The PDK used here is ASAP7 with modified .lib files: the timing, capacitance and power values were changed, while the .lef, .gds and wire RC files are unchanged. All results below are for the modified .lib, and differ from what the original PDK gives.

[config.mk]
export PLATFORM = asap7
export DESIGN_NAME = texter_out_sched
export DESIGN_NICKNAME = d
export VERILOG_FILES = /design/src/rtl/texter_out_sched.sv
export SDC_FILE = /design/constraint.sdc
export NUM_CORES = 1
export LEC_CHECK = 0
export ABC_AREA = 0
export BUFFER_PORTS_ARGS = -buffer_cell BUFx2_ASAP7_75t_R
export CORE_ASPECT_RATIO = 1.5
export CORE_MARGIN = 1.5
export CORE_UTILIZATION = 40
export CORNER = WC
export CTS_BUF_LIST = BUFx8_ASAP7_75t_R
export CTS_CLUSTER_DIAMETER = 10
export DETAILED_ROUTE_END_ITERATION = 16
export GPL_TIMING_DRIVEN = 0
export PLACE_DENSITY_LB_ADDON = 0.12
export SETUP_SLACK_MARGIN = 40.0
export SLEW_MARGIN = 20
export SYNTH_ARGS = -nofsm -noshare
export SYNTH_HDL_FRONTEND = slang
export SYNTH_SLANG_ARGS = --single-unit
export TNS_END_PERCENT = 100
export WC_NLDM_LIB_FILES = /design/modified/asap7sc7p5t_AO_RVT_SS_nldm_211120.lib /design/modified/asap7sc7p5t_INVBUF_RVT_SS_nldm_220122.lib /design/modified/asap7sc7p5t_OA_RVT_SS_nldm_211120.lib /design/modified/asap7sc7p5t_SIMPLE_RVT_SS_nldm_211120.lib /design/modified/asap7sc7p5t_SEQ_RVT_SS_nldm_220123.lib
[constraint.sdc]
# times in ps, capacitances in fF
create_clock -name clk -period 784 [get_ports clk]
set_input_delay 0 -clock clk [delete_from_list [all_inputs] [get_ports clk]]
set_output_delay 0 -clock clk [all_outputs]
set_load 5 [all_outputs]
[src/rtl/texter_out_sched.sv]
// ---------------------------------------------------------------------------
// texter_out_sched
//
// Output scheduler for the single-button texter. Character, space and
// backspace events from texter_control are queued in a small circular FIFO,
// expanded into short byte sequences and handed one byte at a time to the
// shared serial transmitter through a start/busy handshake. The block also
// tracks the terminal column so it can wrap lines automatically and refuse
// to backspace past the start of a line.
//
// Ports:
//   clk        system clock
//   reset      synchronous, active-high reset
//   ev_char    one-cycle strobe: enqueue a character event with char_code
//   ev_space   one-cycle strobe: enqueue a space event
//   ev_back    one-cycle strobe: enqueue a backspace event
//   char_code  ASCII code, sampled only with ev_char
//   tx_busy    transmitter busy, high while a byte is being shifted out
//   tx_start   one-cycle strobe, tx_data valid in the same cycle
//   tx_data    byte to transmit, holds its value between strobes
//   full       FIFO holds DEPTH entries
//   overflow   sticky, set when an event had to be dropped
//   col        current terminal column, 0..LINE_LEN-1
// ---------------------------------------------------------------------------
module texter_out_sched #(
  parameter int DEPTH    = 8,   // power of two, >= 2
  parameter int LINE_LEN = 16   // >= 2
) (
  input  logic                              clk,
  input  logic                              reset,
  input  logic                              ev_char,
  input  logic                              ev_space,
  input  logic                              ev_back,
  input  logic [7:0]                        char_code,
  input  logic                              tx_busy,
  output logic                              tx_start,
  output logic [7:0]                        tx_data,
  output logic                              full,
  output logic                              overflow,
  output logic [$clog2(LINE_LEN+1)-1:0]     col
);

  localparam int PTR_W = $clog2(DEPTH);
  localparam int CNT_W = $clog2(DEPTH + 1);
  localparam int COL_W = $clog2(LINE_LEN + 1);

  typedef enum logic [1:0] {
    EV_NONE  = 2'd0,
    EV_CHAR  = 2'd1,
    EV_SPACE = 2'd2,
    EV_BACK  = 2'd3
  } ev_kind_t;

  typedef struct packed {
    ev_kind_t   kind;
    logic [7:0] code;
  } entry_t;

  typedef enum logic [2:0] {
    IDLE,
    POP,
    ISSUE,
    GAP,
    WAIT
  } state_t;

  // -------------------------------------------------------------------------
  // Event selection: one event per cycle, backspace wins, then char, then
  // space. Losing strobes are simply ignored.
  // -------------------------------------------------------------------------
  entry_t in_entry;
  logic   ev_any;

  // NOTE: every signal assigned in always_comb gets a default first, so no
  // path leaves it unassigned and no latch is inferred.
  always_comb begin
    in_entry = '{kind: EV_NONE, code: 8'h00};
    ev_any   = 1'b0;
    if (ev_back) begin
      in_entry = '{kind: EV_BACK, code: 8'h00};
      ev_any   = 1'b1;
    end else if (ev_char) begin
      in_entry = '{kind: EV_CHAR, code: char_code};
      ev_any   = 1'b1;
    end else if (ev_space) begin
      in_entry = '{kind: EV_SPACE, code: 8'h20};
      ev_any   = 1'b1;
    end
  end

  // -------------------------------------------------------------------------
  // FIFO
  // -------------------------------------------------------------------------
  entry_t             mem [DEPTH];
  logic [PTR_W-1:0]   wr_ptr;
  logic [PTR_W-1:0]   rd_ptr;
  logic [CNT_W-1:0]   count;
  state_t             state;
  logic               pop;
  logic               accept;
  entry_t             head;

  assign pop    = (state == POP);
  // A pop in the same cycle frees a slot, so a full FIFO can still accept.
  assign accept = ev_any && ((count < CNT_W'(DEPTH)) || pop);
  assign full   = (count == CNT_W'(DEPTH));
  assign head   = mem[rd_ptr];

  // NOTE: the storage array has no reset; the pointers and count define
  // which entries are valid, so clearing the data itself buys nothing.
  always_ff @(posedge clk) begin
    if (accept) mem[wr_ptr] <= in_entry;
  end

  // NOTE: sequential state is only ever assigned with non-blocking <=, so
  // every flop samples the pre-edge values regardless of statement order.
  always_ff @(posedge clk) begin
    if (reset) begin
      wr_ptr   <= '0;
      rd_ptr   <= '0;
      count    <= '0;
      overflow <= 1'b0;
    end else begin
      if (accept) wr_ptr <= wr_ptr + PTR_W'(1);
      if (pop)    rd_ptr <= rd_ptr + PTR_W'(1);
      case ({accept, pop})
        2'b10:   count <= count + CNT_W'(1);
        2'b01:   count <= count - CNT_W'(1);
        default: count <= count;
      endcase
      if (ev_any && !accept) overflow <= 1'b1;
    end
  end

  // -------------------------------------------------------------------------
  // Sequence construction from the head entry and the current column.
  // Only evaluated meaningfully in POP.
  // -------------------------------------------------------------------------
  logic [1:0]       pop_len;
  logic [COL_W-1:0] col_next;

  always_comb begin
    pop_len  = 2'd0;
    col_next = col;
    case (head.kind)
      EV_CHAR, EV_SPACE: begin
        if (col == COL_W'(LINE_LEN - 1)) begin
          pop_len  = 2'd3;              // code, CR, LF
          col_next = '0;
        end else begin
          pop_len  = 2'd1;
          col_next = col + COL_W'(1);
        end
      end
      EV_BACK: begin
        // Never erase across a line boundary.
        if (col != '0) begin
          pop_len  = 2'd3;              // BS, space, BS
          col_next = col - COL_W'(1);
        end
      end
      default: begin
        pop_len  = 2'd0;
        col_next = col;
      end
    endcase
  end

  // -------------------------------------------------------------------------
  // Active sequence and byte selection
  // -------------------------------------------------------------------------
  logic       seq_back;
  logic [7:0] seq_code;
  logic [1:0] seq_len;
  logic [1:0] idx;
  logic [1:0] idx_next;
  logic [7:0] cur_byte;
  logic [7:0] last_data;

  assign idx_next = idx + 2'd1;

  always_comb begin
    cur_byte = 8'h00;
    if (seq_back) begin
      case (idx)
        2'd1:    cur_byte = 8'h20;
        default: cur_byte = 8'h08;
      endcase
    end else begin
      case (idx)
        2'd0:    cur_byte = seq_code;
        2'd1:    cur_byte = 8'h0D;
        default: cur_byte = 8'h0A;
      endcase
    end
  end

  // tx_start has to react to tx_busy in the very cycle ISSUE is entered to
  // meet the two-cycle event-to-strobe latency, so it is decoded from the
  // registered state rather than registered itself. Reset suppresses it so
  // an abandoned sequence never emits another strobe.
  assign tx_start = (state == ISSUE) && !tx_busy && !reset;
  assign tx_data  = tx_start ? cur_byte : last_data;

  // -------------------------------------------------------------------------
  // Scheduler FSM
  // -------------------------------------------------------------------------
  always_ff @(posedge clk) begin
    if (reset) begin
      state     <= IDLE;
      seq_back  <= 1'b0;
      seq_code  <= 8'h00;
      seq_len   <= 2'd0;
      idx       <= 2'd0;
      col       <= '0;
      last_data <= 8'h00;
    end else begin
      case (state)
        IDLE: begin
          // Looking at accept as well lets a fresh event go straight to POP.
          if ((count != '0) || accept) state <= POP;
        end
        POP: begin
          seq_back <= (head.kind == EV_BACK);
          seq_code <= head.code;
          seq_len  <= pop_len;
          idx      <= 2'd0;
          col      <= col_next;
          state    <= (pop_len == 2'd0) ? IDLE : ISSUE;
        end
        ISSUE: begin
          if (!tx_busy) begin
            last_data <= cur_byte;
            state     <= GAP;
          end
        end
        GAP: begin
          // Busy is ignored here; the transmitter raises it one cycle late.
          state <= WAIT;
        end
        WAIT: begin
          if (!tx_busy) begin
            idx   <= idx_next;
            state <= (idx_next < seq_len) ? ISSUE : IDLE;
          end
        end
        default: state <= IDLE;
      endcase
    end
  end

endmodule

[asap7_excerpts/config.mk]
# Some lines of asap7/config.mk
# A value set with ?= is a default, which the design's own settings replace.
export DONT_USE_CELLS          = *x1p*_ASAP7* *xp*_ASAP7*
export DONT_USE_CELLS          += SDF* ICG*
export MIN_ROUTING_LAYER       ?= M2
export MIN_CLK_ROUTING_LAYER   ?= M4
export MAX_ROUTING_LAYER       ?= M7
[asap7_excerpts/tech.lef]
# Some lines of asap7/lef/asap7_tech_1x_201209.lef
LAYER M1
  TYPE ROUTING ;
  DIRECTION VERTICAL ;
  PITCH 0.036 ;
  WIDTH 0.018 ;
END M1
LAYER M2
  TYPE ROUTING ;
  DIRECTION HORIZONTAL ;
  WIDTH 0.018 ;
  PITCH 0.045 0.036 ;
END M2
LAYER M3
  TYPE ROUTING ;
  DIRECTION VERTICAL ;
  PITCH 0.036 ;
  WIDTH 0.018 ;
END M3
LAYER M4
  TYPE ROUTING ;
  DIRECTION HORIZONTAL ;
  PITCH 0.048 ;
  WIDTH 0.024 ;
END M4
LAYER M5
  TYPE ROUTING ;
  DIRECTION VERTICAL ;
  PITCH 0.048 ;
  WIDTH 0.024 ;
END M5
LAYER M6
  TYPE ROUTING ;
  DIRECTION HORIZONTAL ;
  PITCH 0.064 ;
  WIDTH 0.032 ;
END M6
LAYER M7
  TYPE ROUTING ;
  DIRECTION VERTICAL ;
  PITCH 0.064 ;
  WIDTH 0.032 ;
  TYPE ROUTING ;
  DIRECTION VERTICAL ;
END M7
# Some lines of asap7/lef/asap7sc7p5t_28_R_1x_220121a.lef
SITE asap7sc7p5t
  CLASS CORE ;
  SIZE 0.054 BY 0.270 ;
END asap7sc7p5t
[asap7_excerpts/setRC.tcl]
# Some lines of asap7/setRC.tcl
# Resistance in kohm and capacitance in fF, per um of wire. Final timing uses extracted values instead.
set_layer_rc -layer M2 -resistance 4.62311E-02 -capacitance 1.84542E-01
set_layer_rc -layer M3 -resistance 3.63251E-02 -capacitance 1.53955E-01
set_layer_rc -layer M4 -resistance 2.03083E-02 -capacitance 1.89434E-01
set_layer_rc -layer M5 -resistance 1.93005E-02 -capacitance 1.71593E-01
set_layer_rc -layer M6 -resistance 1.18619E-02 -capacitance 1.76146E-01
set_layer_rc -layer M7 -resistance 1.25311E-02 -capacitance 1.47030E-01
set_wire_rc -signal -resistance 3.23151E-02 -capacitance 1.73323E-01
set_wire_rc -clock -resistance 5.13971E-02 -capacitance 1.44549E-01
[asap7_excerpts/modified/cells.lib]
/* modified .lib (not the original values) */
/* Excerpt of the modified library that the flow read. Cells: for some kinds of gate, the type with
   the most instances after synthesis (run 1). Some cells of the worst setup path after layout (run
   1) are included. Some of that path's arcs have their delay table, with only the index points near
   the path's slews and loads. Of an arc's conditions, only those that set its delay on the path are
   kept. Further tables are examples, with their first few index points only. Units and nominal
   conditions, the same in each file, are given once. Everything else is left out. */
/* /design/modified/asap7sc7p5t_AO_RVT_SS_nldm_211120.lib (modified) */
library (asap7sc7p5t_AO_RVT_SS_nldm_211120) {
  delay_model : table_lookup;
  capacitive_load_unit (1,ff);
  leakage_power_unit : "1pW";
  time_unit : "1ps";
  voltage_unit : "1V";
  nom_voltage : 0.63;
  lu_table_template (delay_template_7x7_x1) {
    variable_1 : input_net_transition;
    variable_2 : total_output_net_capacitance;
  }
  cell (AO21x1_ASAP7_75t_R) {
    area : 0.08748;
    leakage_power () {
      value : 989.253;
    }
    pin (Y) {
      direction : output;
      function : "(A1 * A2) + (B)";
      timing () {
        related_pin : "A1";
        timing_sense : positive_unate;
        timing_type : combinational;
        cell_rise (delay_template_7x7_x1) {
          index_1 ("5, 10");
          index_2 ("0.72, 1.44");
          values ( \
            "47.8343, 58.0131", \
            "50.2821, 60.467" \
          );
        }
      }
    }
    pin (A1) {
      direction : input;
      capacitance : 0.391025;
    }
    pin (A2) {
      direction : input;
      capacitance : 0.401472;
    }
    pin (B) {
      direction : input;
      capacitance : 0.402147;
    }
  }
}
/* /design/modified/asap7sc7p5t_INVBUF_RVT_SS_nldm_220122.lib (modified) */
library (asap7sc7p5t_INVBUF_RVT_SS_nldm_211120) {
  lu_table_template (delay_template_7x7_x1) {
    variable_1 : input_net_transition;
    variable_2 : total_output_net_capacitance;
  }
  power_lut_template (power_template_7x7_x1) {
    variable_1 : input_transition_time;
    variable_2 : total_output_net_capacitance;
  }
  cell (BUFx2_ASAP7_75t_R) {
    area : 0.0729;
    leakage_power () {
      value : 1093.82;
    }
    pin (Y) {
      direction : output;
      function : "A";
      internal_power () {
        related_pin : "A";
        rise_power (power_template_7x7_x1) {
          index_1 ("5, 10");
          index_2 ("1.44, 2.88, 5.76");
          values ( \
            "0.161582, 0.168942, 0.174701", \
            "0.159348, 0.166461, 0.172282" \
          );
        }
      }
    }
    pin (A) {
      direction : input;
      capacitance : 0.43559;
    }
  }
  cell (BUFx6f_ASAP7_75t_R) {
    area : 0.1458;
    pin (Y) {
      direction : output;
      function : "A";
      timing () {
        related_pin : "A";
        timing_sense : positive_unate;
        timing_type : combinational;
        cell_rise (delay_template_7x7_x1) {
          index_1 ("80, 160");
          index_2 ("2.88, 5.76, 11.52, 23.04");
          values ( \
            "75.5338, 82.602, 94.9421, 117.881", \
            "99.0932, 106.737, 119.451, 142.463" \
          );
        }
      }
    }
    pin (A) {
      direction : input;
      capacitance : 0.962546;
    }
  }
  cell (INVx1_ASAP7_75t_R) {
    area : 0.04374;
    leakage_power () {
      value : 318.221;
    }
    pin (Y) {
      direction : output;
      function : "!A";
      timing () {
        related_pin : "A";
        timing_sense : negative_unate;
        timing_type : combinational;
        cell_rise (delay_template_7x7_x1) {
          index_1 ("5, 10, 20");
          index_2 ("0.72, 1.44");
          values ( \
            "12.42, 18.2791", \
            "14.6319, 20.5314", \
            "19.0125, 25.036" \
          );
        }
      }
    }
    pin (A) {
      direction : input;
      capacitance : 0.549828;
    }
  }
}
/* /design/modified/asap7sc7p5t_OA_RVT_SS_nldm_211120.lib (modified) */
library (asap7sc7p5t_OA_RVT_SS_nldm_211120) {
  lu_table_template (delay_template_7x7_x1) {
    variable_1 : input_net_transition;
    variable_2 : total_output_net_capacitance;
  }
  power_lut_template (power_template_7x7_x1) {
    variable_1 : input_transition_time;
    variable_2 : total_output_net_capacitance;
  }
  cell (OA211x2_ASAP7_75t_R) {
    area : 0.11664;
    pin (Y) {
      direction : output;
      function : "(A1 * B * C) + (A2 * B * C)";
      timing () {
        related_pin : "C";
        timing_sense : positive_unate;
        timing_type : combinational;
        when : "(A1 * A2 * B)";
        cell_fall (delay_template_7x7_x1) {
          index_1 ("20, 40");
          index_2 ("1.44, 2.88");
          values ( \
            "69.8967, 77.1956", \
            "78.5072, 85.7651" \
          );
        }
      }
    }
    pin (A1) {
      direction : input;
      capacitance : 0.343914;
    }
    pin (A2) {
      direction : input;
      capacitance : 0.365866;
    }
    pin (B) {
      direction : input;
      capacitance : 0.277356;
    }
    pin (C) {
      direction : input;
      capacitance : 0.285119;
    }
  }
  cell (OA21x2_ASAP7_75t_R) {
    area : 0.10206;
    leakage_power () {
      value : 973.315;
    }
    pin (Y) {
      direction : output;
      function : "(A1 * B) + (A2 * B)";
      internal_power () {
        related_pin : "B";
        when : "(!A1 * A2)";
        rise_power (power_template_7x7_x1) {
          index_1 ("5, 10");
          index_2 ("1.44, 2.88, 5.76");
          values ( \
            "0.195469, 0.204055, 0.212056", \
            "0.192734, 0.201018, 0.209156" \
          );
        }
      }
    }
    pin (A1) {
      direction : input;
      capacitance : 0.389884;
    }
    pin (A2) {
      direction : input;
      capacitance : 0.412622;
    }
    pin (B) {
      direction : input;
      capacitance : 0.404022;
    }
  }
}
/* /design/modified/asap7sc7p5t_SIMPLE_RVT_SS_nldm_211120.lib (modified) */
library (asap7sc7p5t_SIMPLE_RVT_SS_nldm_211120) {
  lu_table_template (delay_template_7x7_x1) {
    variable_1 : input_net_transition;
    variable_2 : total_output_net_capacitance;
  }
  cell (AND2x2_ASAP7_75t_R) {
    area : 0.08748;
    leakage_power () {
      value : 1106.65;
    }
    pin (Y) {
      direction : output;
      function : "(A * B)";
    }
    pin (A) {
      direction : input;
      capacitance : 0.304297;
    }
    pin (B) {
      direction : input;
      capacitance : 0.333464;
    }
  }
  cell (AND5x1_ASAP7_75t_R) {
    area : 0.11664;
    pin (Y) {
      direction : output;
      function : "(A * B * C * D * E)";
      timing () {
        related_pin : "D";
        timing_sense : positive_unate;
        timing_type : combinational;
        cell_fall (delay_template_7x7_x1) {
          index_1 ("40, 80");
          index_2 ("5.76, 11.52, 23.04");
          values ( \
            "115.1, 161.317, 253.001", \
            "135.84, 182.101, 273.777" \
          );
        }
      }
    }
    pin (A) {
      direction : input;
      capacitance : 0.327096;
    }
    pin (B) {
      direction : input;
      capacitance : 0.294498;
    }
    pin (C) {
      direction : input;
      capacitance : 0.293598;
    }
    pin (D) {
      direction : input;
      capacitance : 0.293402;
    }
    pin (E) {
      direction : input;
      capacitance : 0.319256;
    }
  }
  cell (FAx1_ASAP7_75t_R) {
    area : 0.20412;
    leakage_power () {
      value : 1552;
    }
    pin (CON) {
      direction : output;
      function : "(!A * !B) + (!A * !CI) + (!B * !CI)";
      timing () {
        related_pin : "A";
        timing_sense : negative_unate;
        timing_type : combinational;
        cell_rise (delay_template_7x7_x1) {
          index_1 ("5, 10, 20");
          index_2 ("0.72, 1.44");
          values ( \
            "48.18, 63.5933", \
            "50.9944, 66.4548", \
            "55.9656, 71.4809" \
          );
        }
      }
    }
    pin (SN) {
      direction : output;
      function : "(A * B * !CI) + (A * !B * CI) + (!A * B * CI) + (!A * !B * !CI)";
    }
    pin (A) {
      direction : input;
      capacitance : 1.68142;
    }
    pin (B) {
      direction : input;
      capacitance : 1.83977;
    }
    pin (CI) {
      direction : input;
      capacitance : 1.3961;
    }
  }
  cell (NAND2x1_ASAP7_75t_R) {
    area : 0.08748;
    leakage_power () {
      value : 795.522;
    }
    pin (Y) {
      direction : output;
      function : "(!A) + (!B)";
      timing () {
        related_pin : "B";
        timing_sense : negative_unate;
        timing_type : combinational;
        cell_fall (delay_template_7x7_x1) {
          index_1 ("20, 40, 80, 160");
          index_2 ("0.72, 1.44, 2.88");
          values ( \
            "24.7107, 31.3514, 42.8476", \
            "31.8962, 41.0153, 55.3712", \
            "40.8294, 53.3387, 73.1897", \
            "51.3549, 68.8376, 96.1005" \
          );
        }
      }
    }
    pin (A) {
      direction : input;
      capacitance : 0.693674;
    }
    pin (B) {
      direction : input;
      capacitance : 0.693333;
    }
  }
  cell (NOR2x1_ASAP7_75t_R) {
    area : 0.08748;
    leakage_power () {
      value : 960.296;
    }
    pin (Y) {
      direction : output;
      function : "(!A * !B)";
      timing () {
        related_pin : "A";
        timing_sense : negative_unate;
        timing_type : combinational;
        cell_rise (delay_template_7x7_x1) {
          index_1 ("5, 10");
          index_2 ("0.72, 1.44, 2.88");
          values ( \
            "25.7977, 34.4004, 51.418", \
            "28.8171, 37.4836, 54.5711" \
          );
        }
      }
    }
    pin (A) {
      direction : input;
      capacitance : 0.902597;
    }
    pin (B) {
      direction : input;
      capacitance : 0.917428;
    }
  }
  cell (OR3x1_ASAP7_75t_R) {
    area : 0.08748;
    leakage_power () {
      value : 817.183;
    }
    pin (Y) {
      direction : output;
      function : "(A) + (B) + (C)";
      timing () {
        related_pin : "C";
        timing_sense : positive_unate;
        timing_type : combinational;
        cell_fall (delay_template_7x7_x1) {
          index_1 ("20, 40");
          index_2 ("1.44, 2.88");
          values ( \
            "101.031, 118.636", \
            "108.178, 125.723" \
          );
        }
      }
    }
    pin (A) {
      direction : input;
      capacitance : 0.417376;
    }
    pin (B) {
      direction : input;
      capacitance : 0.388286;
    }
    pin (C) {
      direction : input;
      capacitance : 0.388682;
    }
  }
  cell (XNOR2x2_ASAP7_75t_R) {
    area : 0.16038;
    leakage_power () {
      value : 2230.37;
    }
    pin (Y) {
      direction : output;
      function : "(A * B) + (!A * !B)";
      timing () {
        related_pin : "B";
        timing_sense : negative_unate;
        timing_type : combinational;
        when : "!A";
        cell_rise (delay_template_7x7_x1) {
          index_1 ("40, 80");
          index_2 ("1.44, 2.88");
          values ( \
            "78.0839, 85.889", \
            "89.7165, 97.4995" \
          );
        }
      }
    }
    pin (A) {
      direction : input;
      capacitance : 0.820994;
    }
    pin (B) {
      direction : input;
      capacitance : 0.7815;
    }
  }
}
/* /design/modified/asap7sc7p5t_SEQ_RVT_SS_nldm_220123.lib (modified) */
library (asap7sc7p5t_SEQ_RVT_SS_nldm_220123) {
  lu_table_template (delay_template_7x7) {
    variable_1 : input_net_transition;
    variable_2 : total_output_net_capacitance;
  }
  power_lut_template (passive_power_template_7x1) {
    variable_1 : input_transition_time;
  }
  cell (DFFHQNx1_ASAP7_75t_R) {
    area : 0.2916;
    leakage_power () {
      value : 1416.71;
    }
    pin (QN) {
      direction : output;
      function : "IQN";
      timing () {
        related_pin : "CLK";
        timing_sense : non_unate;
        timing_type : rising_edge;
        cell_rise (delay_template_7x7) {
          index_1 ("20, 40");
          index_2 ("2.88, 5.76, 11.52");
          values ( \
            "138.952, 169.992, 225.843", \
            "148.945, 179.979, 235.838" \
          );
        }
      }
    }
    pin (CLK) {
      direction : input;
      capacitance : 0.339445;
      internal_power () {
        when : "(!D * !QN)";
        fall_power (passive_power_template_7x1) {
          index_1 ("5, 10, 20");
          values ( \
            "0.546075, 0.543531, 0.538573" \
          );
        }
      }
    }
    pin (D) {
      direction : input;
      capacitance : 0.398792;
    }
    ff (IQN,IQNN) {
      clocked_on : "CLK";
      next_state : "!D";
    }
  }
}
(results with the modified .lib)
# Yosys cells after proc, flatten, opt, wreduce, memory -nomap -nowiden
# Memories as Yosys holds them, arrays and structs flattened. A register that Yosys moved wholly into a read port is not among the register bits.
# Index checks and enable logic that the tools add are counted.
# W data, S select, Z words.
[classes] add_sub_neg=7 magnitude_cmp=2 n_eq_ne=16 n_mux=29 bitwise=1 reduce_logical=22
[op_table] cell="$mux W10" count=3
[op_table] cell="$mux W8" count=2
[op_table] cell="$pmux W8 S2" count=1
[op_table] cell="$mux W3" count=5
[op_table] cell="$pmux W3 S5" count=1
[op_table] cell="$mux W2" count=5
[op_table] cell="$mux W5" count=2
[op_table] cell="$pmux W5 S2" count=1
[op_table] cell="$ne A2 B2 Y1 const B" count=4
[op_table] cell="$pmux W2 S2" count=2
[op_table] cell="$pmux W4 S2" count=1
[op_table] cell="$add A3 B1 Y3 const B" count=2
[op_table] cell="$eq A2 B1 Y1 const B" count=3
[op_table] cell="$eq A2 B2 Y1 const B" count=3
[op_table] cell="$eq A3 B2 Y1 const B" count=2
[op_table] cell="$mux W6" count=1
[op_table] cell="$reduce_and A3 Y1" count=2
[op_table] cell="$reduce_bool A2 Y1" count=3
[op_table] cell="$add A5 B1 Y5 const B" count=1
[op_table] cell="$eq A5 B4 Y1 const B" count=1
[op_table] cell="$mux W1" count=5
[op_table] cell="$reduce_bool A5 Y1" count=1
[op_table] cell="$sub A5 B1 Y5 const B" count=1
[op_table] cell="$add A4 B1 Y4 const B" count=1
[op_table] cell="16 further kinds" count=24
[word_totals] regBits=40 mem_bits_rw=80 in_bits=14 out_inout_bits=16 word_cells=89 mem_count=1
[memory_table] memory="mem" words=8 width=10 read_ports=1 rd_clocked_by_memory_dff=1 write_ports=1 line="94" rtl="entry_t mem [DEPTH];"

# Logic depth before layout (Yosys ltp)
# Gate-level depths: netlist (run 1).
[depth] ltp_word=7 depth_mapped=10 ltp_nobuf=8

# Least setup slack after synthesis (run 1)
# No wires, ideal clock.
[synth_timing] path_kind="register -> register" from="reg (tool-made name)" to="reg col[3]" setup_ps=15.0 arrival_time_ps=847.3 required_time_ps=769.0 setup_slack_ps=-78.3 path_stages_with_launch=11 n_path_buf=3 synth_period_minus_slack_ps=862.3 path_cell_list="DFFHQNx1 -> BUFx6f -> NAND2x1 -> OA211x2 -> OR3x1 -> AND4x1 -> BUFx6f -> OR4x1 -> AO21x1 -> AO21x1 -> BUFx3"
[synth_lines] item="end signal, assigned" line="228" rtl="col <= col_next;"
[synth_lines] item="end, declared" line="40" rtl="output logic [$clog2(LINE_LEN+1)-1:0] col"

# Use of the excerpt's cells after synthesis (run 1)
[synth_cell_usage] cell="BUFx2" count=130 area_um2=9.477
[synth_cell_usage] cell="DFFHQNx1" count=123 area_um2=35.867
[synth_cell_usage] cell="NAND2x1" count=106 area_um2=9.273
[synth_cell_usage] cell="OA21x2" count=96 area_um2=9.798
[synth_cell_usage] cell="INVx1" count=53 area_um2=2.318
[synth_cell_usage] cell="AO21x1" count=48 area_um2=4.199
[synth_cell_usage] cell="AND2x2" count=47 area_um2=4.112
[synth_cell_usage] cell="OA211x2" count=28 area_um2=3.266
[synth_cell_usage] cell="OR3x1" count=25 area_um2=2.187
[synth_cell_usage] cell="NOR2x1" count=9 area_um2=0.787
[synth_cell_usage] cell="XNOR2x2" count=7 area_um2=1.123
[synth_cell_usage] cell="AND5x1" count=5 area_um2=0.583
[synth_cell_usage] cell="BUFx6f" count=3 area_um2=0.437
[synth_cell_usage] cell="FAx1" count=1 area_um2=0.204
[synth_cell_usage] cell="other types (16)" count=88 area_um2=9.914
[synth_cell_usage] cell="total" count=769 area_um2=93.545

# Worst setup path after layout (run 1), arc by arc
# Loads are pin plus wire capacitance. Wire resistance can move a delay away from a plain table lookup.
[layout_launch] path_kind="register -> register" launch_clock_arrival_ps=169.5
[layout_arcs] cell="DFFHQNx1" arc="CLK->QN" edges="rise->rise" wire_delay_in_ps=0.0 in_slew_ps=38.2 fanout=4 load_cap_fF=3.82 cell_delay_ps=158.1 out_arrival_ps=327.5
[layout_arcs] cell="BUFx6f" arc="A->Y" edges="rise->rise" wire_delay_in_ps=0.3 in_slew_ps=107.4 fanout=5 load_cap_fF=5.79 cell_delay_ps=90.2 out_arrival_ps=418.1
[layout_arcs] cell="NAND2x1" arc="B->Y" edges="rise->fall" wire_delay_in_ps=1.3 in_slew_ps=42.6 fanout=1 load_cap_fF=0.43 cell_delay_ps=28.7 out_arrival_ps=448.0
[layout_arcs] cell="OA211x2" arc="C->Y" edges="fall->fall" wire_delay_in_ps=0.0 in_slew_ps=31.2 fanout=2 load_cap_fF=1.75 cell_delay_ps=76.2 out_arrival_ps=524.3
[layout_arcs] cell="OR3x1" arc="C->Y" edges="fall->fall" wire_delay_in_ps=0.1 in_slew_ps=29.9 fanout=3 load_cap_fF=1.65 cell_delay_ps=107.0 out_arrival_ps=631.4
[layout_arcs] cell="AND5x1" arc="D->Y" edges="fall->fall" wire_delay_in_ps=0.2 in_slew_ps=55.5 fanout=1 load_cap_fF=0.43 cell_delay_ps=80.4 out_arrival_ps=711.9
[layout_arcs] cell="OR3x1" arc="B->Y" edges="fall->fall" wire_delay_in_ps=0.0 in_slew_ps=18.5 fanout=3 load_cap_fF=2.44 cell_delay_ps=111.3 out_arrival_ps=823.2
[layout_arcs] cell="BUFx3" arc="A->Y" edges="fall->fall" wire_delay_in_ps=0.2 in_slew_ps=73.2 fanout=5 load_cap_fF=4.49 cell_delay_ps=94.8 out_arrival_ps=918.2
[layout_arcs] cell="XNOR2x2" arc="B->Y" edges="fall->rise" wire_delay_in_ps=0.5 in_slew_ps=45.2 fanout=1 load_cap_fF=0.71 cell_delay_ps=75.6 out_arrival_ps=994.4
[layout_arcs] cell="AND2x4" arc="B->Y" edges="rise->rise" wire_delay_in_ps=0.1 in_slew_ps=24.4 fanout=1 load_cap_fF=0.49 cell_delay_ps=46.6 out_arrival_ps=1041.0
[layout_capture] arrival_time_ps=1041.0 required_time_ps=930.5 setup_slack_ps=-110.5

(results with the modified .lib)
==> impl_metrics.env, run 1 <==
export IMPL_status="finished with violations"
export IMPL_violations="setup timing"
export IMPL_synth_flop_cell="DFFHQNx1"
export IMPL_finalHoldWorstSlack_ps=9.525
export IMPL_antenna_cells=0
export IMPL_m3_usage=0.1734
export IMPL_ys_top_cells_by_count="130 x BUFx2, 123 x DFFHQNx1, 106 x NAND2x1, 96 x OA21x2, 53 x INVx1"
export IMPL_crit_type="reg2reg"
export IMPL_cts_made_buffers=17
export IMPL_vias_per_cell=6.413
export IMPL_wl_per_cell_um=2.200
export IMPL_coreArea_sq_um=229.0
export IMPL_worst_path_max_fanout=5
export IMPL_finalSetupTns_ps=-1108
export IMPL_htree_num_levels=4
export IMPL_power_density_mw_per_mm2=7328
export IMPL_regArea_sq_um=35.87
export IMPL_crit_top_cell="OR3x1"
export IMPL_grt_pass1_vias=5862
export IMPL_critPathBufInv=2
export IMPL_path_clk_slew_ps=38
export IMPL_syn_nets=784
export IMPL_insertion_delay_ps=170
export IMPL_min_period_over_period=1.141
export IMPL_synth_most_common_cell="BUFx2"
export IMPL_hold_path_class="in2reg"
export IMPL_finalHoldViolations=0
export IMPL_wl_m4_um=78
export IMPL_route_detailed_drc=0
export IMPL_finalClockSkew_ps=10.15
export IMPL_grt_pass1_wl_um=3164
export IMPL_start_util=0.4085
export IMPL_slowest_delay_ps=158
export IMPL_design_area_sq_um=108.4
export IMPL_grt_busiest_layer="M3"
export IMPL_design_die_area_sq_um=336.5
export IMPL_drt_iter0_drc=120
export IMPL_core_rowCount=68
export IMPL_clock_sinks=123
export IMPL_gp_congestion=0.5629
export IMPL_final_util=0.4731
export IMPL_cp_required_ps=931
export IMPL_slowest_stage="DFFHQNx1"
export IMPL_final_setup_worst_slack_ps=-110.5
export IMPL_synth_top_cells_by_area="DFFHQNx1 38%, OA21x2 10%, BUFx2 10%"
export IMPL_drv_cap=0
export IMPL_cts_max_path_buffers=2
export IMPL_place_inst=933
export IMPL_fillCellCount=1186
export IMPL_wl_m3_um=1144
export IMPL_die_y_um=21.73
export IMPL_rsz0062_at_grt="yes"
export IMPL_cts_tree="built"
export IMPL_grt_max_degree=17
export IMPL_syn_cell_area_sq_um=93.55
export IMPL_die_w_um=15.49
export IMPL_setup_viol=17
export IMPL_place_hpwl_um=1489
export IMPL_overflow=0
export IMPL_vias=5906
export IMPL_grt_use_total=0.07480
export IMPL_dr_pass1_iters=3
export IMPL_end_kind="register"
export IMPL_synth_top_area_frac=0.3834
export IMPL_pre_cts_ws_ps=-141.4
export IMPL_dpl_cell_area_sq_um=99.79
export IMPL_slew_headroom=0.3166
export IMPL_crit_arrival_ps=1041
export IMPL_numPortBuffers=28
export IMPL_avgSynthCellArea_sq_um=0.1216
export IMPL_root_buffer="BUFx8"
export IMPL_syn_to_final_growth_pct=15.84
export IMPL_cp_top_family="simple AND/OR/NAND/NOR gates"
export IMPL_slew_viol_final=0
export IMPL_io_pins=30
export IMPL_use_m4=0.01938
export IMPL_worst_pin_slew_ps=218.7
export IMPL_seq_area_frac_synth=0.3834
export IMPL_multiInputGateArea_sq_um=49.48
export IMPL_fin_crit_ps=894.5
export IMPL_final_cells=921
export IMPL_grt_m2_usage=0.1479
export IMPL_wl_um=2026
export IMPL_fin_total_pwr_uw=794.0
export IMPL_startpoint_type="register"
export IMPL_synthArstFlopShare=0
export IMPL_synth_warnings=1
export IMPL_fmax_ghz=1.118
export IMPL_layout_drive_gt1_share=0.5248
export IMPL_p_leak_nw=761.6
export IMPL_peakVddDrop_mv=1.872
export IMPL_path_cells="BUFx6f, NAND2x1, OA211x2, OR3x1, AND5x1, OR3x1, BUFx3, XNOR2x2, AND2x4"
export IMPL_finalNetCount=787
export IMPL_m2_length_um=774
export IMPL_synth_cells=769
export IMPL_synth_largest_area_cell="DFFHQNx1"
export IMPL_yosys_register_bits=123
export IMPL_ant_nets=0
export IMPL_synth_cell_type_count=30
-- per-layer routing --
metal,up-vias,part of all wire
M1,2466,-
M2,3254,0.38
M3,163,0.56
M4,23,0.038
M5,0,0.014
M6,0,0
M7,-,0
-- report_power, final --
group	leakage [nW]	internal, mW	switching [mW]	total (mW)
clock	43.7	0.0891	0.0467	0.136
combinational	551	0.237	0.0945	0.332
sequential	167	0.287	0.0396	0.327
-- sequential cells by signal (all words and copies together) (netlist names), named ones only --
signal and cells:
mem 80, last_data 8, seq_code 8, col 5, count 4, rd_ptr 3, state 3, wr_ptr 3
idx 2, seq_len 2, overflow 1, seq_back 1
-- area by class of cell --
type,instances,share of cell area
flip-flops and latches,123,0.3310
well taps,136,0.03660
multi-input cells,454,0.4567
clock inverters,11,0.005920
repair buffers,72,0.06755
clock buffers,21,0.03391
plain buffers,51,0.04602
inverters,53,0.02234
-- cell usage in the layout (no fill, tap or decap), types with 33 or more instances in the layout --
| cell type | n |
|---|---|
| DFFHQNx1 | 123 |
| OA21x2 | 96 |
| NAND2x2 | 68 |
| INVx1 | 54 |
| BUFx2 | 52 |
| AO21x1 | 48 |
| AND2x2 | 45 |
| NAND2x1 | 38 |
| BUFx3 | 35 |
| BUFx6f | 33 |
-- logic make-up (layout without fill, tap and decap cells) --
kind of cell,count (synthesis),in the layout,synth area share
AOI/OAI and AO/OA,214,214,0.2406
xor gates and xnor gates,9,9,0.01543
adders and majority gates,1,1,0.002182
buffers and inverters,192,208,0.1364
DFF,123,123,0.3834
and+or+nand+nor,230,230,0.2219
-- worst paths after layout --
kind                startpoint      endpoint  slack, ps  cells past startpoint
setup / recovery      register        col[0]       -111                      9
hold / removal    char_code[7]     mem[3][7]         10                      4
hold reg to reg   last_data[4]  last_data[4]        110                      1
setup reg to reg      register        col[0]       -111                      9
-- worst min-delay path: stages --
cell	delay, ps
BUFx2	41
AND3x1	41
BUFx2	77
OA21x2	57
-- what timing repair did --
item / 4_1_cts / 5_1_grt
endpoints found under the hold margin: 45 / 0
setup endpoints to repair: 113 / 110
pin swaps: 107 / 101
cloned: 10 / 0
setup buffers: 14 / 12
resized for setup: 123 / 49
hold buffers: 11 / 0
(Power assumes the default switching activity.)
==> inputs of run 2 (changes only) <==
CTS_CLUSTER_SIZE = 40   (was default)
REMOVE_ABC_BUFFERS = 1   (was default)
SKIP_CTS_REPAIR_TIMING = 1   (was default)
(results with the modified .lib)
==> impl_metrics.env, run 2 (synthesized netlist as in run 1, its figures left out) <==
export IMPL_status="finished with violations"
export IMPL_violations="setup timing"
export IMPL_rsz0062_at_grt="yes"
export IMPL_finalHoldViolations=0
export IMPL_final_setup_worst_slack_ps=-163.4
export IMPL_path_clk_slew_ps=39
export IMPL_clock_sinks=123
export IMPL_peakVddDrop_mv=1.754
export IMPL_die_w_um=15.49
export IMPL_grt_use_total=0.06421
export IMPL_drv_cap=0
export IMPL_p_leak_nw=934.2
export IMPL_insertion_delay_ps=169
export IMPL_layout_drive_gt1_share=0.5591
export IMPL_finalNetCount=848
export IMPL_start_util=0.4085
export IMPL_overflow=0
export IMPL_design_area_sq_um=118.9
export IMPL_root_buffer="BUFx8"
export IMPL_place_hpwl_um=1293
export IMPL_pre_cts_ws_ps=-266.6
export IMPL_fin_crit_ps=947.4
export IMPL_wl_per_cell_um=1.937
export IMPL_antenna_cells=0
export IMPL_cts_made_buffers=17
export IMPL_mostFrequentLayoutCells="120 x DFFHQNx1, 96 x OA21x2, 70 x BUFx3, 64 x NAND2x2, 51 x BUFx6f"
export IMPL_setup_viol=82
export IMPL_gp_congestion=0.5179
export IMPL_wl_um=1902
export IMPL_cts_max_path_buffers=2
export IMPL_ant_nets=0
export IMPL_slew_headroom=0.5161
export IMPL_htree_num_levels=4
export IMPL_fmax_ghz=1.056
export IMPL_grt_pass1_wl_um=2757
export IMPL_slew_viol_final=0
export IMPL_io_pins=30
export IMPL_numPortBuffers=29
export IMPL_largest_reg_flops=80
export IMPL_startpoint_type="register"
export IMPL_finalClockSkew_ps=9.953
export IMPL_min_period_over_period=1.208
export IMPL_regMostFlops="mem"
export IMPL_cp_required_ps=921
export IMPL_worst_path_max_fanout=5
export IMPL_crit_arrival_ps=1085
export IMPL_grt_max_degree=22
export IMPL_core_rowCount=68
export IMPL_dpl_cell_area_sq_um=94.36
export IMPL_coreArea_sq_um=229.0
export IMPL_hold_path_class="in2reg"
export IMPL_drt_iter0_drc=135
export IMPL_route_detailed_drc=0
export IMPL_design_die_area_sq_um=336.5
export IMPL_vias_per_cell=6.295
export IMPL_worst_pin_slew_ps=154.9
export IMPL_crit_type="reg2reg"
export IMPL_power_density_mw_per_mm2=7016
export IMPL_syn_to_final_growth_pct=27.06
export IMPL_die_y_um=21.73
export IMPL_top_regs="mem (80), last_data (8), seq_code (8)"
export IMPL_layout_commonest_cell="DFFHQNx1"
export IMPL_end_kind="register"
export IMPL_cts_tree="built"
export IMPL_finalSetupTns_ps=-6570
export IMPL_dr_pass1_iters=3
export IMPL_grt_pass1_vias=5417
export IMPL_vias=6182
run 2: cell type report:
type                       instances  area (sq um)
inverter                          53         2.449
clock inverter                     7        0.4228
sequential                       123         35.94
multi-input combinational        454         48.76
fill                            1163         110.2
timing repair buffer             184         22.95
tap                              136         3.966
clock buffer                      25         4.374
run 2: path summary, 6_finish.rpt:
kind / startpoint / end / slack, ps / depth (start not counted)
worst max-delay path: state[0] / mem[4][9] / -163 / 13
worst max register to register: state[0] / mem[4][9] / -163 / 13
worst min register to register: last_data[4] / last_data[4] / 109 / 1
worst min-delay path: ev_char / mem[1][1] / 5 / 3
run 2: stage by stage:
stage | utilization | hold WS [ps] | cells | power (mW)
5_1_grt | 0.5190 | 0.4860 | 982 | 0.8587
6_report | 0.5190 | 4.661 | 982 | 0.8339
2_1_floorplan | - | -3.159 | 630 | 0.5800
3_5_place_dp | 0.4120 | 107.3 | 848 | 0.6208
4_1_cts | 0.4330 | -85.44 | 880 | 0.7651
3_3_place_gp | 0.3894 | 102.8 | 795 | 0.6124
run 2: power by group:
group,switching [mW],internal (mW),total (mW),leakage (nW)
sequential,0.0393,0.288,0.327,168
clock,0.0465,0.103,0.149,50.2
combinational,0.0960,0.261,0.358,715
total,0.182,0.651,0.834,934
run 2: worst max-delay path, cell delays in order, from the launching register on:
cell      delay [ps]
DFFHQNx1         148
INVx1             36
AND3x1            82
BUFx6f            66
OA21x2            51
NAND2x2           37
OR3x1            114
BUFx3             82
BUFx6f            65
BUFx12f           56
BUFx12f           51
BUFx12f           53
NAND2x2           27
OA21x2            45
run 2: per-layer routing:
layer	share of wire	wire, um	vias up	track usage
M1	-	-	2588	-
M2	0.36	689	3357	0.1311
M3	0.56	1064	198	0.1420
M4	0.056	107	39	0.01904
M5	0.022	41	0	0.01709
M6	0	0	0	0
M7	0	0	-	0
==> inputs of run 3 (changes only) <==
CORE_MARGIN = 0.75   (was 1.5)
(results with the modified .lib)
==> impl_metrics.env, run 3 (synthesized netlist as in run 1, its figures left out) <==
export IMPL_fin_crit_ps=1028
export IMPL_crit_type="reg2reg"
export IMPL_grt_pass1_vias=5667
export IMPL_fillCellCount=1177
export IMPL_top_regs="mem (80), last_data (8), seq_code (8)"
export IMPL_place_hpwl_um=1313
export IMPL_path_cells="BUFx16f, BUFx10, OA211x2, OR3x1, AND5x1, OR3x1, BUFx3, BUFx6f, BUFx6f, XNOR2x2, AND2x4"
export IMPL_route_detailed_drc=0
export IMPL_r2r_end="col[0]"
export IMPL_vias=6211
export IMPL_timing_reg2reg_setup_slack_ps=-244
export IMPL_startpoint_type="register"
export IMPL_dr_pass1_iters=4
export IMPL_overflow=0
export IMPL_cp_required_ps=924
export IMPL_wl_per_cell_um=1.931
export IMPL_worst_pin_slew_ps=167.9
export IMPL_pre_cts_ws_ps=-415.4
export IMPL_antenna_cells=0
export IMPL_cp_depth=11
export IMPL_vias_per_cell=6.390
export IMPL_cts_tree="built"
export IMPL_finalClockSkew_ps=10.30
export IMPL_grt_max_degree=22
export IMPL_syn_to_final_growth_pct=24.14
export IMPL_final_util=0.4997
export IMPL_design_area_sq_um=116.1
export IMPL_final_cells=972
export IMPL_status="finished with violations"
export IMPL_drv_cap=0
export IMPL_layout_drive_gt1_share=0.5468
export IMPL_die_w_um=13.99
export IMPL_p_leak_nw=883.4
export IMPL_start_util=0.4025
export IMPL_hp_start="char_code[3]"
export IMPL_cts_max_path_buffers=2
export IMPL_finalHoldViolations=0
export IMPL_fmax_ghz=0.9728
export IMPL_insertion_delay_ps=171
export IMPL_numPortBuffers=29
export IMPL_drt_iter0_drc=63
export IMPL_hold_path_class="in2reg"
export IMPL_critPathBufInv=5
export IMPL_layout_commonest_cell="DFFHQNx1"
export IMPL_place_inst=855
export IMPL_setup_viol=67
export IMPL_end_kind="register"
export IMPL_fin_total_pwr_uw=814.4
export IMPL_slowest_delay_ps=198
export IMPL_grt_m2_usage=0.1603
export IMPL_grt_use_total=0.07920
export IMPL_ant_nets=0
export IMPL_wl_um=1877
export IMPL_worst_path_max_fanout=7
export IMPL_slowest_stage="DFFHQNx3"
export IMPL_min_period_over_period=1.311
export IMPL_use_m4=0.02000
export IMPL_htree_num_levels=4
export IMPL_regMostFlops="mem"
export IMPL_design_die_area_sq_um=282.9
export IMPL_rsz0062_at_grt="yes"
export IMPL_io_pins=30
export IMPL_path_clk_slew_ps=39
export IMPL_slew_viol_final=0
export IMPL_power_density_mw_per_mm2=7013
export IMPL_clock_sinks=123
export IMPL_largest_reg_flops=80
export IMPL_m3_usage=0.1793
export IMPL_root_buffer="BUFx8"
export IMPL_coreArea_sq_um=232.4
export IMPL_cp_top_family="buffers and inverters"
export IMPL_grt_busiest_layer="M3"
export IMPL_mostFrequentLayoutCells="120 x DFFHQNx1, 96 x OA21x2, 62 x NAND2x2, 61 x BUFx3, 52 x INVx1"
export IMPL_violations="setup timing"
export IMPL_gp_congestion=0.5516
export IMPL_final_setup_worst_slack_ps=-244.0
export IMPL_slew_headroom=0.4752
export IMPL_endpoint="col[0]"
export IMPL_crit_arrival_ps=1168
export IMPL_cts_made_buffers=17
export IMPL_r2r_cells=11
export IMPL_peakVddDrop_mv=1.569
export IMPL_dpl_cell_area_sq_um=95.05
export IMPL_finalNetCount=836
export IMPL_die_y_um=20.23
export IMPL_grt_pass1_wl_um=2786
export IMPL_core_rowCount=69
[run 3: cell count changes in the layout (fill, tap and decap cells not counted), sizes merged]
| cell | delta |
|---|---|
| BUF | -16 |
| INV | +4 |
[run 3: report_power, final]
group          switching, mW  internal, mW  leakage, nW  total, mW
clock                 0.0476        0.0891         43.7      0.137
sequential            0.0403         0.287          168      0.328
combinational         0.0948         0.254          671      0.350
[run 3: tightest hold or removal path, delay by kind of cell]
family | cells | cell delay (ps)
buf+inv | 2 | 93
compound gates | 1 | 54
simple gates | 1 | 68
[run 3: final cells by class]
type,instances,area [sq um],area share
timing repair buffer,172,20.72,0.1784
multi-input combinational,454,48.65,0.4190
clock buffer,21,3.674,0.03164
clock inverter,11,0.6415,0.005524
inverter,53,2.479,0.02134
tap,138,4.024,0.03465
sequential,123,35.94,0.3095
[run 3: layer usage]
layer  up-vias  routed length (um)
M7           -                   0
M4          32                  78
M6           0                   0
M2        3455                 681
M3         160                1083
M1        2564                   -
M5           0                  35
[run 3: worst min-delay path by stage]
stage | end | slack (ps) | cells after the start
6_report | mem[6][3] | 8 | 4
3_5_place_dp | seq_len[0] | 105 | 2
5_1_grt | mem[4][3] | 5 | 4
2_1_floorplan | idx[0] | -3 | 1
3_3_place_gp | idx[0] | 104 | 2
4_1_cts | state[2] | -86 | 2
[run 3: metrics by stage]
step | TNS, ps | hold slack [ps]
finish | -4745 | 7.857
global route | -6676 | 4.786
CTS | -8086 | -85.53
detailed placement | -6186 | 105.2
global placement | -25951 | 104.0
floorplan | -5788 | -3.159
